==> src/rtl/fetch_queue.sv <==
// Circular fetch buffer between the IMEM stage and decode.
// Define FETCH_QUEUE_BYPASS_EN for a same-cycle bypass of an empty queue.
module fetch_queue #(
    parameter int DW    = 32,
    parameter int AW    = 8,
    parameter int DEPTH = 4
) (
    input  logic                    CLK,
    input  logic                    RST,
    input  logic                    FLUSH,
    input  logic                    in_valid,
    input  logic [DW-1:0]           in_instr,
    input  logic [AW-1:0]           in_pc,
    output logic                    in_ready,
    output logic                    out_valid,
    input  logic                    out_ready,
    output logic [DW-1:0]           out_instr,
    output logic [AW-1:0]           out_pc,
    output logic [$clog2(DEPTH):0]  count
);
    localparam int PW = $clog2(DEPTH);
    localparam int CW = PW + 1;

    logic [DW-1:0] instr_q [DEPTH];
    logic [AW-1:0] pc_q    [DEPTH];
    logic [PW-1:0] head_q, head_d;
    logic [PW-1:0] tail_q, tail_d;
    logic [CW-1:0] count_q, count_d;
    logic          q_valid;
    logic          push;
    logic          pop;
    logic          byp_take;

    assign q_valid  = (count_q != '0);
    assign in_ready = (count_q != CW'(DEPTH));
    assign count    = count_q;

`ifdef FETCH_QUEUE_BYPASS_EN
    logic byp_en;

    // An empty queue forwards the incoming word straight to decode.
    assign byp_en    = !q_valid && in_valid && !FLUSH;
    assign byp_take  = byp_en && out_ready;
    assign out_valid = q_valid || byp_en;
    assign out_instr = byp_en ? in_instr : instr_q[head_q];
    assign out_pc    = byp_en ? in_pc    : pc_q[head_q];
`else
    assign byp_take  = 1'b0;
    assign out_valid = q_valid;
    assign out_instr = instr_q[head_q];
    assign out_pc    = pc_q[head_q];
`endif

    assign push = in_valid && in_ready && !FLUSH && !byp_take;
    assign pop  = q_valid && out_ready && !FLUSH;

    always_comb begin
        head_d  = head_q;
        tail_d  = tail_q;
        count_d = count_q;
        if (FLUSH) begin
            head_d  = '0;
            tail_d  = '0;
            count_d = '0;
        end else begin
            if (push) tail_d = tail_q + PW'(1);
            if (pop)  head_d = head_q + PW'(1);
            if (push && !pop)      count_d = count_q + CW'(1);
            else if (pop && !push) count_d = count_q - CW'(1);
        end
    end

    always_ff @(posedge CLK) begin
        if (RST) begin
            head_q  <= '0;
            tail_q  <= '0;
            count_q <= '0;
            for (int i = 0; i < DEPTH; i++) begin
                instr_q[i] <= '0;
                pc_q[i]    <= '0;
            end
        end else begin
            head_q  <= head_d;
            tail_q  <= tail_d;
            count_q <= count_d;
            if (push) begin
                instr_q[tail_q] <= in_instr;
                pc_q[tail_q]    <= in_pc;
            end
        end
    end
endmodule

==> config.mk <==
export PLATFORM = ihp-sg13g2
export DESIGN_NAME = fetch_queue
export DESIGN_NICKNAME = d
export VERILOG_FILES = /design/src/rtl/fetch_queue.sv
export SDC_FILE = /design/constraint.sdc
export NUM_CORES = 1
export LEC_CHECK = 0
export BUFFER_PORTS_ARGS = -buffer_cell sg13g2_buf_2
export CORE_ASPECT_RATIO = 2
export CORE_MARGIN = 30
export CORE_UTILIZATION = 35
export DETAILED_ROUTE_END_ITERATION = 8
export GPL_ROUTABILITY_DRIVEN = 0
export GPL_TIMING_DRIVEN = 0
export PLACE_DENSITY_LB_ADDON = 0.15
export SYNTH_ARGS = -nofsm -noshare
export SYNTH_HDL_FRONTEND = slang
export SYNTH_SLANG_ARGS = --single-unit
==> constraint.sdc <==
create_clock -name CLK -period 1.01 [get_ports CLK]
set_input_delay 0.0505 -clock CLK [delete_from_list [all_inputs] [get_ports CLK]]
set_output_delay 0.0505 -clock CLK [all_outputs]
set_load 0.02 [all_outputs]
==> results of run 1 <==
[worst reg2reg max path, stage delays in order (launching register included)]
cell and delay [ns]:
dfrbpq_2 0.20, nor2_2 0.05, nand2_2 0.06, and4_2 0.20, buf_16 0.10, buf_16 0.07
buf_16 0.07, mux2_1 0.15
[timing repair]
action,CTS,global route
resized for setup,131,29
hold buffers,1,0
pin swaps,3,2
endpoints found under the hold margin,1,0
setup buffers,14,24
endpoints found under the setup margin,180,180
[state kept, by name (all words and copies together) (netlist names), named ones only]
signal,count
tail_q,2
instr_q,128
head_q,2
count,3
pc_q,32
[per-stage QoR]
step / utilization [%] / TNS (ns) / hold WS [ns] / setup WS, ns
2_1_floorplan: - / -1.93 / 0.246 / -0.0338
3_3_place_gp: 39.7 / -4.41 / 0.306 / -0.119
3_5_place_dp: 40.5 / -58.28 / 0.308 / -0.410
4_1_cts: 47.9 / -6.72 / 0.00284 / -0.196
5_1_grt: 48.9 / -10.89 / 0.00631 / -0.236
6_report: 48.9 / -4.15 / 0.0446 / -0.144
[Yosys cell counts (2+ instances only)]
| master | instances |
|---|---|
| xnor2_1 | 2 |
| buf_2 | 6 |
| xor2_1 | 2 |
| mux2_1 | 160 |
| nand2_1 | 3 |
| buf_1 | 28 |
| and3_1 | 2 |
| nor2_2 | 2 |
| a21oi_1 | 6 |
| nor2b_1 | 201 |
| buf_8 | 7 |
| inv_1 | 4 |
| o21ai_1 | 2 |
| nor2_1 | 9 |
| and4_2 | 2 |
| dfrbpq_1 | 169 |
| nand4_1 | 3 |
| nor4_1 | 3 |
| mux4_1 | 40 |
| buf_16 | 17 |
[where the power goes]
group / switching [µW] / total [µW] / internal, µW
logic: 486 / 1040 / 558
registers: 35.8 / 9260 / 9220
clock network: 2680 / 9730 / 7050
[layout make-up]
cell class	count	area, µm²	share of cell area, %
flip-flops and latches	169	8290	37.0
clock inverters	9	49.0	0.218
tie cells	169	1230	5.47
plain buffers	53	1160	5.17
repair buffers	173	2750	12.3
multi-input cells	443	6690	29.8
clock buffers	49	2220	9.91
inverters	5	39.9	0.178
[cells in the final DEF, fill, tap and decap left out, types with 2 or more instances in the layout]
cell type / instances
nor2_1: 9
nand2_1: 3
o21ai_1: 2
buf_1: 59
nor2b_1: 200
xor2_1: 2
tiehi: 169
dfrbpq_2: 5
and3_1: 2
a21oi_1: 6
mux2_1: 160
xnor2_1: 2
dfrbpq_1: 164
buf_16: 90
mux4_1: 40
buf_4: 9
inv_1: 13
buf_2: 87
and4_2: 2
nor4_1: 3
buf_8: 29
nor2_2: 2
nand4_1: 3
[per-layer routing]
| metal | vias to the layer above | GRT usage, % | part of all wire (%) |
|---|---|---|---|
| Metal2 | 2631 | 15.9 | 57 |
| Metal4 | 0 | 0.0283 | 1.1 |
| Metal1 | 3148 | - | - |
| Metal5 | - | 0 | 0 |
| Metal3 | 42 | 9.29 | 42 |
[how the worst max path moves through the flow]
stage                                        to  depth (start not counted)  slack [ns]
CTS                               out_instr[22]                          4       -0.20
floorplan           instr_q[0][0]$_SDFFCE_PN0P_                          7       -0.03
finish                             out_instr[7]                          4       -0.14
global route                      out_instr[22]                          4       -0.24
global placement                  out_instr[20]                          4       -0.12
detailed placement                out_instr[18]                          5       -0.41
[cells by family (layout without fill, tap and decap cells)]
logic type / Yosys count / in the layout
DFF: 169 / 169
and+or+nand+nor: 230 / 230
xor gates and xnor gates: 4 / 4
AOI/OAI and AO/OA: 9 / 9
buffers and inverters: 64 / 289
other: 1 / 169
muxes: 200 / 200
==> results.ini, run 1 <==
[run_status]
status = finished, violations left
violations = fanout limit, setup timing

[grt]
grt_pass1_wl_um = 50800
globalRouteTotalUtil_pct = 6.14
grt-ovfl-total = 0
grt_max_degree = 17
grt_pass1_vias = 6504
antenna_found_initial = 0

[cts]
clkSinkCount = 169
numCtsBuffers = 49
tritoncts = done
clk_latency_ns = 0.29
clockBufferDepth = 3
path_clk_slew_ns = 0.02
ctsHtreeMaxLevel = 5
cts-root-buf = buf_16

[die]
initial_core_util_pct = 35.4
n_tap_cell = 0
die-area_um2 = 77300
num_io_pins = 90
num_rows = 80
die_h_um = 364
coreArea_um2 = 45900
die_w_um = 212

[hold_path]
hold_path.class = in2reg
min_from = in_valid
hold_depth = 5
worstHoldEndpoint = tail_q[1]$_SDFFE_PP0P_

[worst_setup_path]
worstPathRequired_ns = 0.96
path_delay_family = buffers and inverters
reg2reg_to = instr_q[0][9]$_SDFFCE_PN0P_
cp_max_fo = 8
arrival_ns = 1.10
crit_top_cell = buf_8
reg2reg_from = count[0]$_SDFFE_PP0P_
slowest_stage = mux4_1
max_stage_delay_ns = 0.27
crit_type = reg2out
reg2regPathDepth = 7
crit_chain = buf_8 > buf_16 > mux4_1 > buf_8
cp-end-kind = output pin
worst-path-buf-inv = 3
rrSetupSlack_ns = -0.01
critPathLaunchType = flop

[logic_synthesis]
synth_compound_area_share_pct = 0.537
yosysWarnings = 1
synthMuxAreaShare_pct = 27.3
synth_cell_types = 29
synth_xor_area_share_pct = 0.358
yosys.area_share.simple_pct = 13.0
synth_ff_type = dfrbpq_1
synth_comb_area_leader = multiplexers
synth_area_leaders = dfrbpq_1 51%, mux2_1 18%, nor2b_1 11%, mux4_1 9.4%, buf_16 4.8%
synthCells = 677
synth-seq-cells = 169
synth_top_area_cell = dfrbpq_1
yosysTopAreaCellShare_pct = 51.1
syn_area_um2 = 16200
yosysSeqAreaShare_pct = 51.1
syn_avg_cell_area_um2 = 24.0

[place]
place_area_um2 = 18600
port_buffers = 86
dpl.hpwl_um = 25800
dp.cells = 980

[detailed_routing]
wl_metal2_um = 19600
wl_per_cell_um = 32.3
drt_first_iter_violations = 201
ant_nets = 0
route.detailed.drc = 0
dr_wl_metal4_um = 365
routed_via_density = 5.44
routed_wirelength_um = 34600
metal3_wirelength_um = 14600
vias = 5821
drtPass1Iterations = 4

[final_layout]
drive_above_1_share_pct = 21.4
num-fill-cells = 2572
num_antenna_cells = 0
syn_to_final_growth_pct = 38.3
finalNonFillerCells = 1070
final_nets = 1108
design_area_um2 = 22400

[pwr]
power_uw = 20000
p_leak_uw = 1.66
pwr_density_cell_nw_per_um2 = 893
peakVddDrop_uv = 12700

[sta]
rsz0062_at_grt = yes
fmax_ghz = 0.866
timing.slew.headroom_pct = 90.1
period_share_pct = 114
hold_violations = 0
drv_fanout = 1
fin_ws_ns = -0.144
worstMarginPinSlew_ns = 0.248
slew_viol_final = 0
layout_min_cycle_time_ns = 1.15
setup_violations = 57
fin_worst_skew_ns = 0.00768

[run]
drv_cap = 0

Power figures use the tool's default switching activity.
==> run 2, diff against run 1 <==
Settings changed: CORE_UTILIZATION 35 to 50, REMOVE_ABC_BUFFERS from default to 1.
==> run 2 against run 1 <==
Against the previous run: the flow still finishes with violations (fanout limit, setup timing); hold slack improved by 0.11 ns; non-clock buffer count rose by 13; cell count rose by 1.2%; clock power fell by 29%; first-iteration DRC count rose by 6.0%; combinational power barely moved; global-route usage rose by 1.1 points; die area fell by 24%; total power fell by 14%; highest routed layer unchanged.
==> results.ini, run 2 (synthesis gave the netlist of run 1 again) <==
[worst_setup_path]
slowest_stage = mux4_1
crit_top_cell = buf_8
cp-end-kind = output pin
arrival_ns = 1.18
worstPathRequired_ns = 0.96
max_stage_delay_ns = 0.27
crit_chain = buf_8 > buf_16 > mux4_1 > buf_8
reg2reg_to = instr_q[2][12]$_SDFFCE_PN0P_
cp_max_fo = 8
crit_type = reg2out
reg2reg_from = count[2]$_SDFFE_PP0P_
rrSetupSlack_ns = -0.09
reg2regPathDepth = 8
critPathLaunchType = flop

[detailed_routing]
routed_wirelength_um = 31900
route.detailed.drc = 0
drtPass1Iterations = 4
vias = 5946
routed_via_density = 5.49
drt_first_iter_violations = 213
wl_per_cell_um = 29.5
ant_nets = 0

[sta]
fin_worst_skew_ns = 0.00828
timing.slew.headroom_pct = 91.9
period_share_pct = 122
setup_violations = 192
hold_violations = 0
slew_viol_final = 0
drv_fanout = 1
fin_ws_ns = -0.225
rsz0062_at_grt = yes
fmax_ghz = 0.810
worstMarginPinSlew_ns = 0.204
layout_min_cycle_time_ns = 1.23

[cts]
tritoncts = done
clockBufferDepth = 3
clkSinkCount = 169
numCtsBuffers = 49
cts-root-buf = buf_8
path_clk_slew_ns = 0.03
clk_latency_ns = 0.37
ctsHtreeMaxLevel = 5

[final_layout]
syn_to_final_growth_pct = 33.6
final_nets = 1121
layout_common_cells = 201 x nor2b_1, 169 x tiehi, 165 x dfrbpq_1
num_antenna_cells = 0
design_area_um2 = 21700
drive_above_1_share_pct = 19.1
layout_commonest_cell = nor2b_1
regMostFlops = instr_q
largest_reg_flops = 128
num-fill-cells = 1402

[hold_path]
worstHoldEndpoint = pc_q[2][3]$_SDFFCE_PN0P_
min_from = RST
hold_depth = 4
hold_path.class = in2reg

[grt]
grt_pass1_wl_um = 48700
globalRouteTotalUtil_pct = 7.23
grt_max_degree = 17
grt_pass1_vias = 6712
antenna_found_initial = 0
grt-ovfl-total = 0

[pwr]
p_leak_uw = 0.847
p_int_uw = 14500
p_seq_share_pct = 53.8
p_clk_share_pct = 40.3
swShare_pct = 15.7
comb_power_share_pct = 6.0
pwr_density_cell_nw_per_um2 = 794
peakVddDrop_uv = 16600
p_switching_uw = 2700

[die]
n_tap_cell = 0
num_io_pins = 90
die_w_um = 187
initial_core_util_pct = 50.5
die_h_um = 315
num_rows = 67
coreArea_um2 = 32100
die-area_um2 = 59000

[place]
dpl.hpwl_um = 23200
place_area_um2 = 17600
port_buffers = 89
pre_cts_slack_ns = -0.717

[run]
drv_cap = 0

[run_status]
violations = fanout limit, setup timing
status = finished, violations left

run 2: worst max-delay path: cells and delay by family (launching register included):
family,cells,cell delay [ns]
muxes,1,0.27
DFF,1,0.21
buffers and inverters,3,0.33
run 2: worst max-delay path by stage:
stage	end	startpoint	cells after the start	slack, ns
6_report	out_instr[5]	flop	4	-0.22
5_1_grt	out_instr[5]	flop	4	-0.28
4_1_cts	out_instr[5]	flop	4	-0.26
3_5_place_dp	pc_q[3][7]$_DFFE_PP_	count[0]$_SDFFE_PP0P_	7	-0.72
3_3_place_gp	pc_q[3][7]$_DFFE_PP_	count[0]$_SDFFE_PP0P_	4	-3.14
2_1_floorplan	instr_q[1][0]$_SDFFCE_PN0P_	count[0]$_SDFFE_PP0P_	4	-1.64
run 2: layer usage:
metal / wire (µm) / vias to the layer above / global-route usage, % / share of wire [%]
Metal3: 13700 / 74 / 11.4 / 43
Metal2: 17700 / 2700 / 18.4 / 55
Metal5: 0 / - / 0 / 0
Metal4: 472 / 0 / 0 / 1.5
Metal1: - / 3172 / - / -
run 2: power by group through the flow:
stage,Clock (µW),Combinational (µW),Sequential [µW]
2_1_floorplan,0,488,9320
3_3_place_gp,0,757,9330
3_5_place_dp,0,794,9320
4_1_cts,7010,1020,9240
5_1_grt,7280,1110,9250
6_report,6920,1030,9250
run 2: what timing repair did:
action	in CTS	in global routing
pin swaps	7	3
gates resized for setup	159	14
endpoints found under the hold margin	167	0
setup buffers	26	13
hold buffers	43	0
endpoints found under the setup margin	202	205
run 2: cell type report:
type                       count  area (µm²)  share of cell area [%]
sequential                   169        8290                    38.2
clock inverter                 9        49.0                   0.226
timing repair buffer         239        3880                    17.9
inverter                       5        39.9                   0.184
tie                          169        1230                    5.66
multi-input combinational    443        6680                    30.8
clock buffer                  49        1500                    6.94
run 2: through the flow:
step	util, %	TNS (ns)	power [µW]	cells	hold WS [ns]
floorplan	-	-243.61	9800	786	0.207
detailed placement	54.7	-102.47	10100	948	0.328
global placement	53.1	-470.85	10100	875	0.318
finish	67.5	-12.86	17200	1083	0.153
global route	67.5	-20.14	17600	1083	0.153
CTS	66.9	-15.32	17300	1074	0.133
==> run 3, diff against run 2 <==
Settings changed: ABC_AREA from default to 1.
==> run 3 against run 2 <==
Against the previous run: critical endpoint is now out_instr[26]; largest cell class unchanged; count of clock-buffer cells in the layout is the same; the flow still finishes with violations (fanout limit, setup timing); largest power group unchanged; maximum frequency fell by 16%; sequential share of layout area fell by 2.4 points; via count is 36% higher.
==> results.ini, run 3 <==
[logic_synthesis]
synth_ff_type = dfrbpq_1
synth_top_area_cell = dfrbpq_1
synth_cell_types = 23
synthCells = 904
yosysTopAreaCellShare_pct = 56.6
yosysMostFrequentCell = nand2_1
syn_area_um2 = 14600
synth_top_cells_by_count = 213 x nand2_1, 169 x dfrbpq_1, 127 x o21ai_1
yosysWarnings = 1
syn_avg_cell_area_um2 = 16.2
synth-seq-cells = 169
synth_area_leaders = dfrbpq_1 57%, nand2_1 11%, o21ai_1 7.9%, a21oi_1 5.2%, mux2_1 4.5%
yosysSeqAreaShare_pct = 56.6

[sta]
worstMarginPinSlew_ns = 0.233
slew_viol_final = 0
period_share_pct = 146
layout_min_cycle_time_ns = 1.47
fmax_ghz = 0.678
drv_fanout = 1
fin_ws_ns = -0.464
hold_violations = 0
fin_worst_skew_ns = 0.0172
timing.slew.headroom_pct = 90.7
rsz0062_at_grt = yes
setup_violations = 207

[die]
coreArea_um2 = 28700
num_io_pins = 90
die_w_um = 181
n_tap_cell = 0
num_rows = 63
die-area_um2 = 54600
die_h_um = 302
initial_core_util_pct = 51.0

[detailed_routing]
route.detailed.drc = 0
drt_first_iter_violations = 592
drtPass1Iterations = 5
ant_nets = 0
routed_wirelength_um = 42900
routed_via_density = 5.89
vias = 8098
wl_per_cell_um = 31.2

[final_layout]
largest_reg_flops = 128
num-fill-cells = 996
design_area_um2 = 23100
final_nets = 1412
layout_common_cells = 169 x tiehi, 164 x dfrbpq_1, 127 x o21ai_1
layout_commonest_cell = tiehi
finalNonFillerCells = 1374
drive_above_1_share_pct = 32.8
num_antenna_cells = 0
regMostFlops = instr_q
syn_to_final_growth_pct = 58.2

[cts]
path_clk_slew_ns = 0.03
clockBufferDepth = 3
clk_latency_ns = 0.38
tritoncts = done
cts-root-buf = buf_8
clkSinkCount = 169
numCtsBuffers = 49
ctsHtreeMaxLevel = 5

[pwr]
p_switching_uw = 3080
comb_power_share_pct = 7.8
p_seq_share_pct = 52.5
p_clk_share_pct = 39.7
pwr_density_cell_nw_per_um2 = 769
power_uw = 17800
swShare_pct = 17.3
peakVddDrop_uv = 16900
p_int_uw = 14700
p_leak_uw = 0.598

[place]
dp.cells = 1199
pre_cts_slack_ns = -1.51
port_buffers = 89
place_area_um2 = 16700
dpl.hpwl_um = 24400

[worst_setup_path]
arrival_ns = 1.42
reg2reg_to = instr_q[2][19]$_SDFFCE_PN0P_
worstPathRequired_ns = 0.96
cp-end-kind = output pin
rrSetupSlack_ns = -0.44
reg2regPathDepth = 12
cp_max_fo = 8
crit_type = reg2out
critPathLaunchType = flop
reg2reg_from = count[0]$_SDFFE_PP0P_

[grt]
grt_pass1_vias = 7786
antenna_found_initial = 0
grt_pass1_wl_um = 57100
grt_max_degree = 17
globalRouteTotalUtil_pct = 9.30
grt-ovfl-total = 0

[hold_path]
worstHoldEndpoint = head_q[1]$_SDFFE_PP0P_
hold_depth = 8
min_from = FLUSH
hold_path.class = in2reg

[run_status]
status = finished, violations left
violations = fanout limit, setup timing

[run]
drv_cap = 0

[run 3: metrics by stage]
| stage | setup TNS (ns) | utilization (%) | hold WS, ns |
|---|---|---|---|
| global route | -85.98 | 80.6 | 0.0782 |
| floorplan | -223.50 | - | 0.187 |
| finish | -71.29 | 80.6 | 0.0783 |
| detailed placement | -176.17 | 58.4 | 0.264 |
| CTS | -51.20 | 76.8 | 0.0497 |
| global placement | -478.02 | 55.9 | 0.263 |
[run 3: power by group through the flow]
stage	Sequential, µW	Combinational (µW)	Clock (µW)
4_1_cts	9330	1240	6960
3_5_place_dp	9400	740	0
2_1_floorplan	9390	431	0
5_1_grt	9340	1480	7370
3_3_place_gp	9400	705	0
6_report	9340	1400	7060
[run 3: timing repair]
| action | in CTS | in global routing |
|---|---|---|
| setup buffers | 75 | 27 |
| setup endpoints to repair | 205 | 211 |
| hold buffers | 42 | 0 |
| resized for setup | 380 | 155 |
| hold endpoints to repair | 161 | 0 |
| pin swaps | 52 | 55 |
[run 3: worst max-delay path: stages (launching register included)]
cell and delay (ns):
dfrbpq_2 0.21, buf_1 0.15, buf_2 0.19, a21oi_1 0.13
a22oi_1 0.21, buf_2 0.16
[run 3: worst max-delay path by stage]
stage                     startpoint                            to  slack [ns]
5_1_grt        count[0]$_SDFFE_PP0P_  instr_q[2][26]$_SDFFCE_PN0P_       -0.52
3_5_place_dp   count[0]$_SDFFE_PP0P_      pc_q[1][5]$_SDFFCE_PN0P_       -1.51
4_1_cts                         flop                  out_instr[2]       -0.38
6_report                        flop                 out_instr[26]       -0.46
3_3_place_gp                    flop                 out_instr[26]       -2.84
2_1_floorplan  count[0]$_SDFFE_PP0P_       instr_q[3][0]$_DFFE_PP_       -1.37
[run 3: metal layers]
metal	up-vias	GRT usage (%)	routed length, µm
Metal1	3869	-	-
Metal2	3832	24.4	22800
Metal3	397	13.8	17000
Metal4	0	0.393	3060
Metal5	-	0	0
[run 3: cells by family after synthesis]
| group | after synthesis | synth area share, % |
|---|---|---|
| simple gates | 286 | 14.7 |
| compound gates | 251 | 16.1 |
| flops | 169 | 56.6 |
| buf+inv | 159 | 7.93 |
| mux | 36 | 4.47 |
| xor+xnor | 2 | 0.199 |
| other cells | 1 | 0.0496 |
[run 3: area by class of cell]
class | instances | area [µm²] | share of cell area (%)
Clock buffer | 49 | 1500 | 6.50
Clock inverter | 9 | 49.0 | 0.212
Inverter | 98 | 617 | 2.67
Multi-Input combinational cell | 575 | 5800 | 25.1
Sequential cell | 169 | 8290 | 35.8
Tie cell | 169 | 1230 | 5.30
Timing Repair Buffer | 305 | 5650 | 24.4
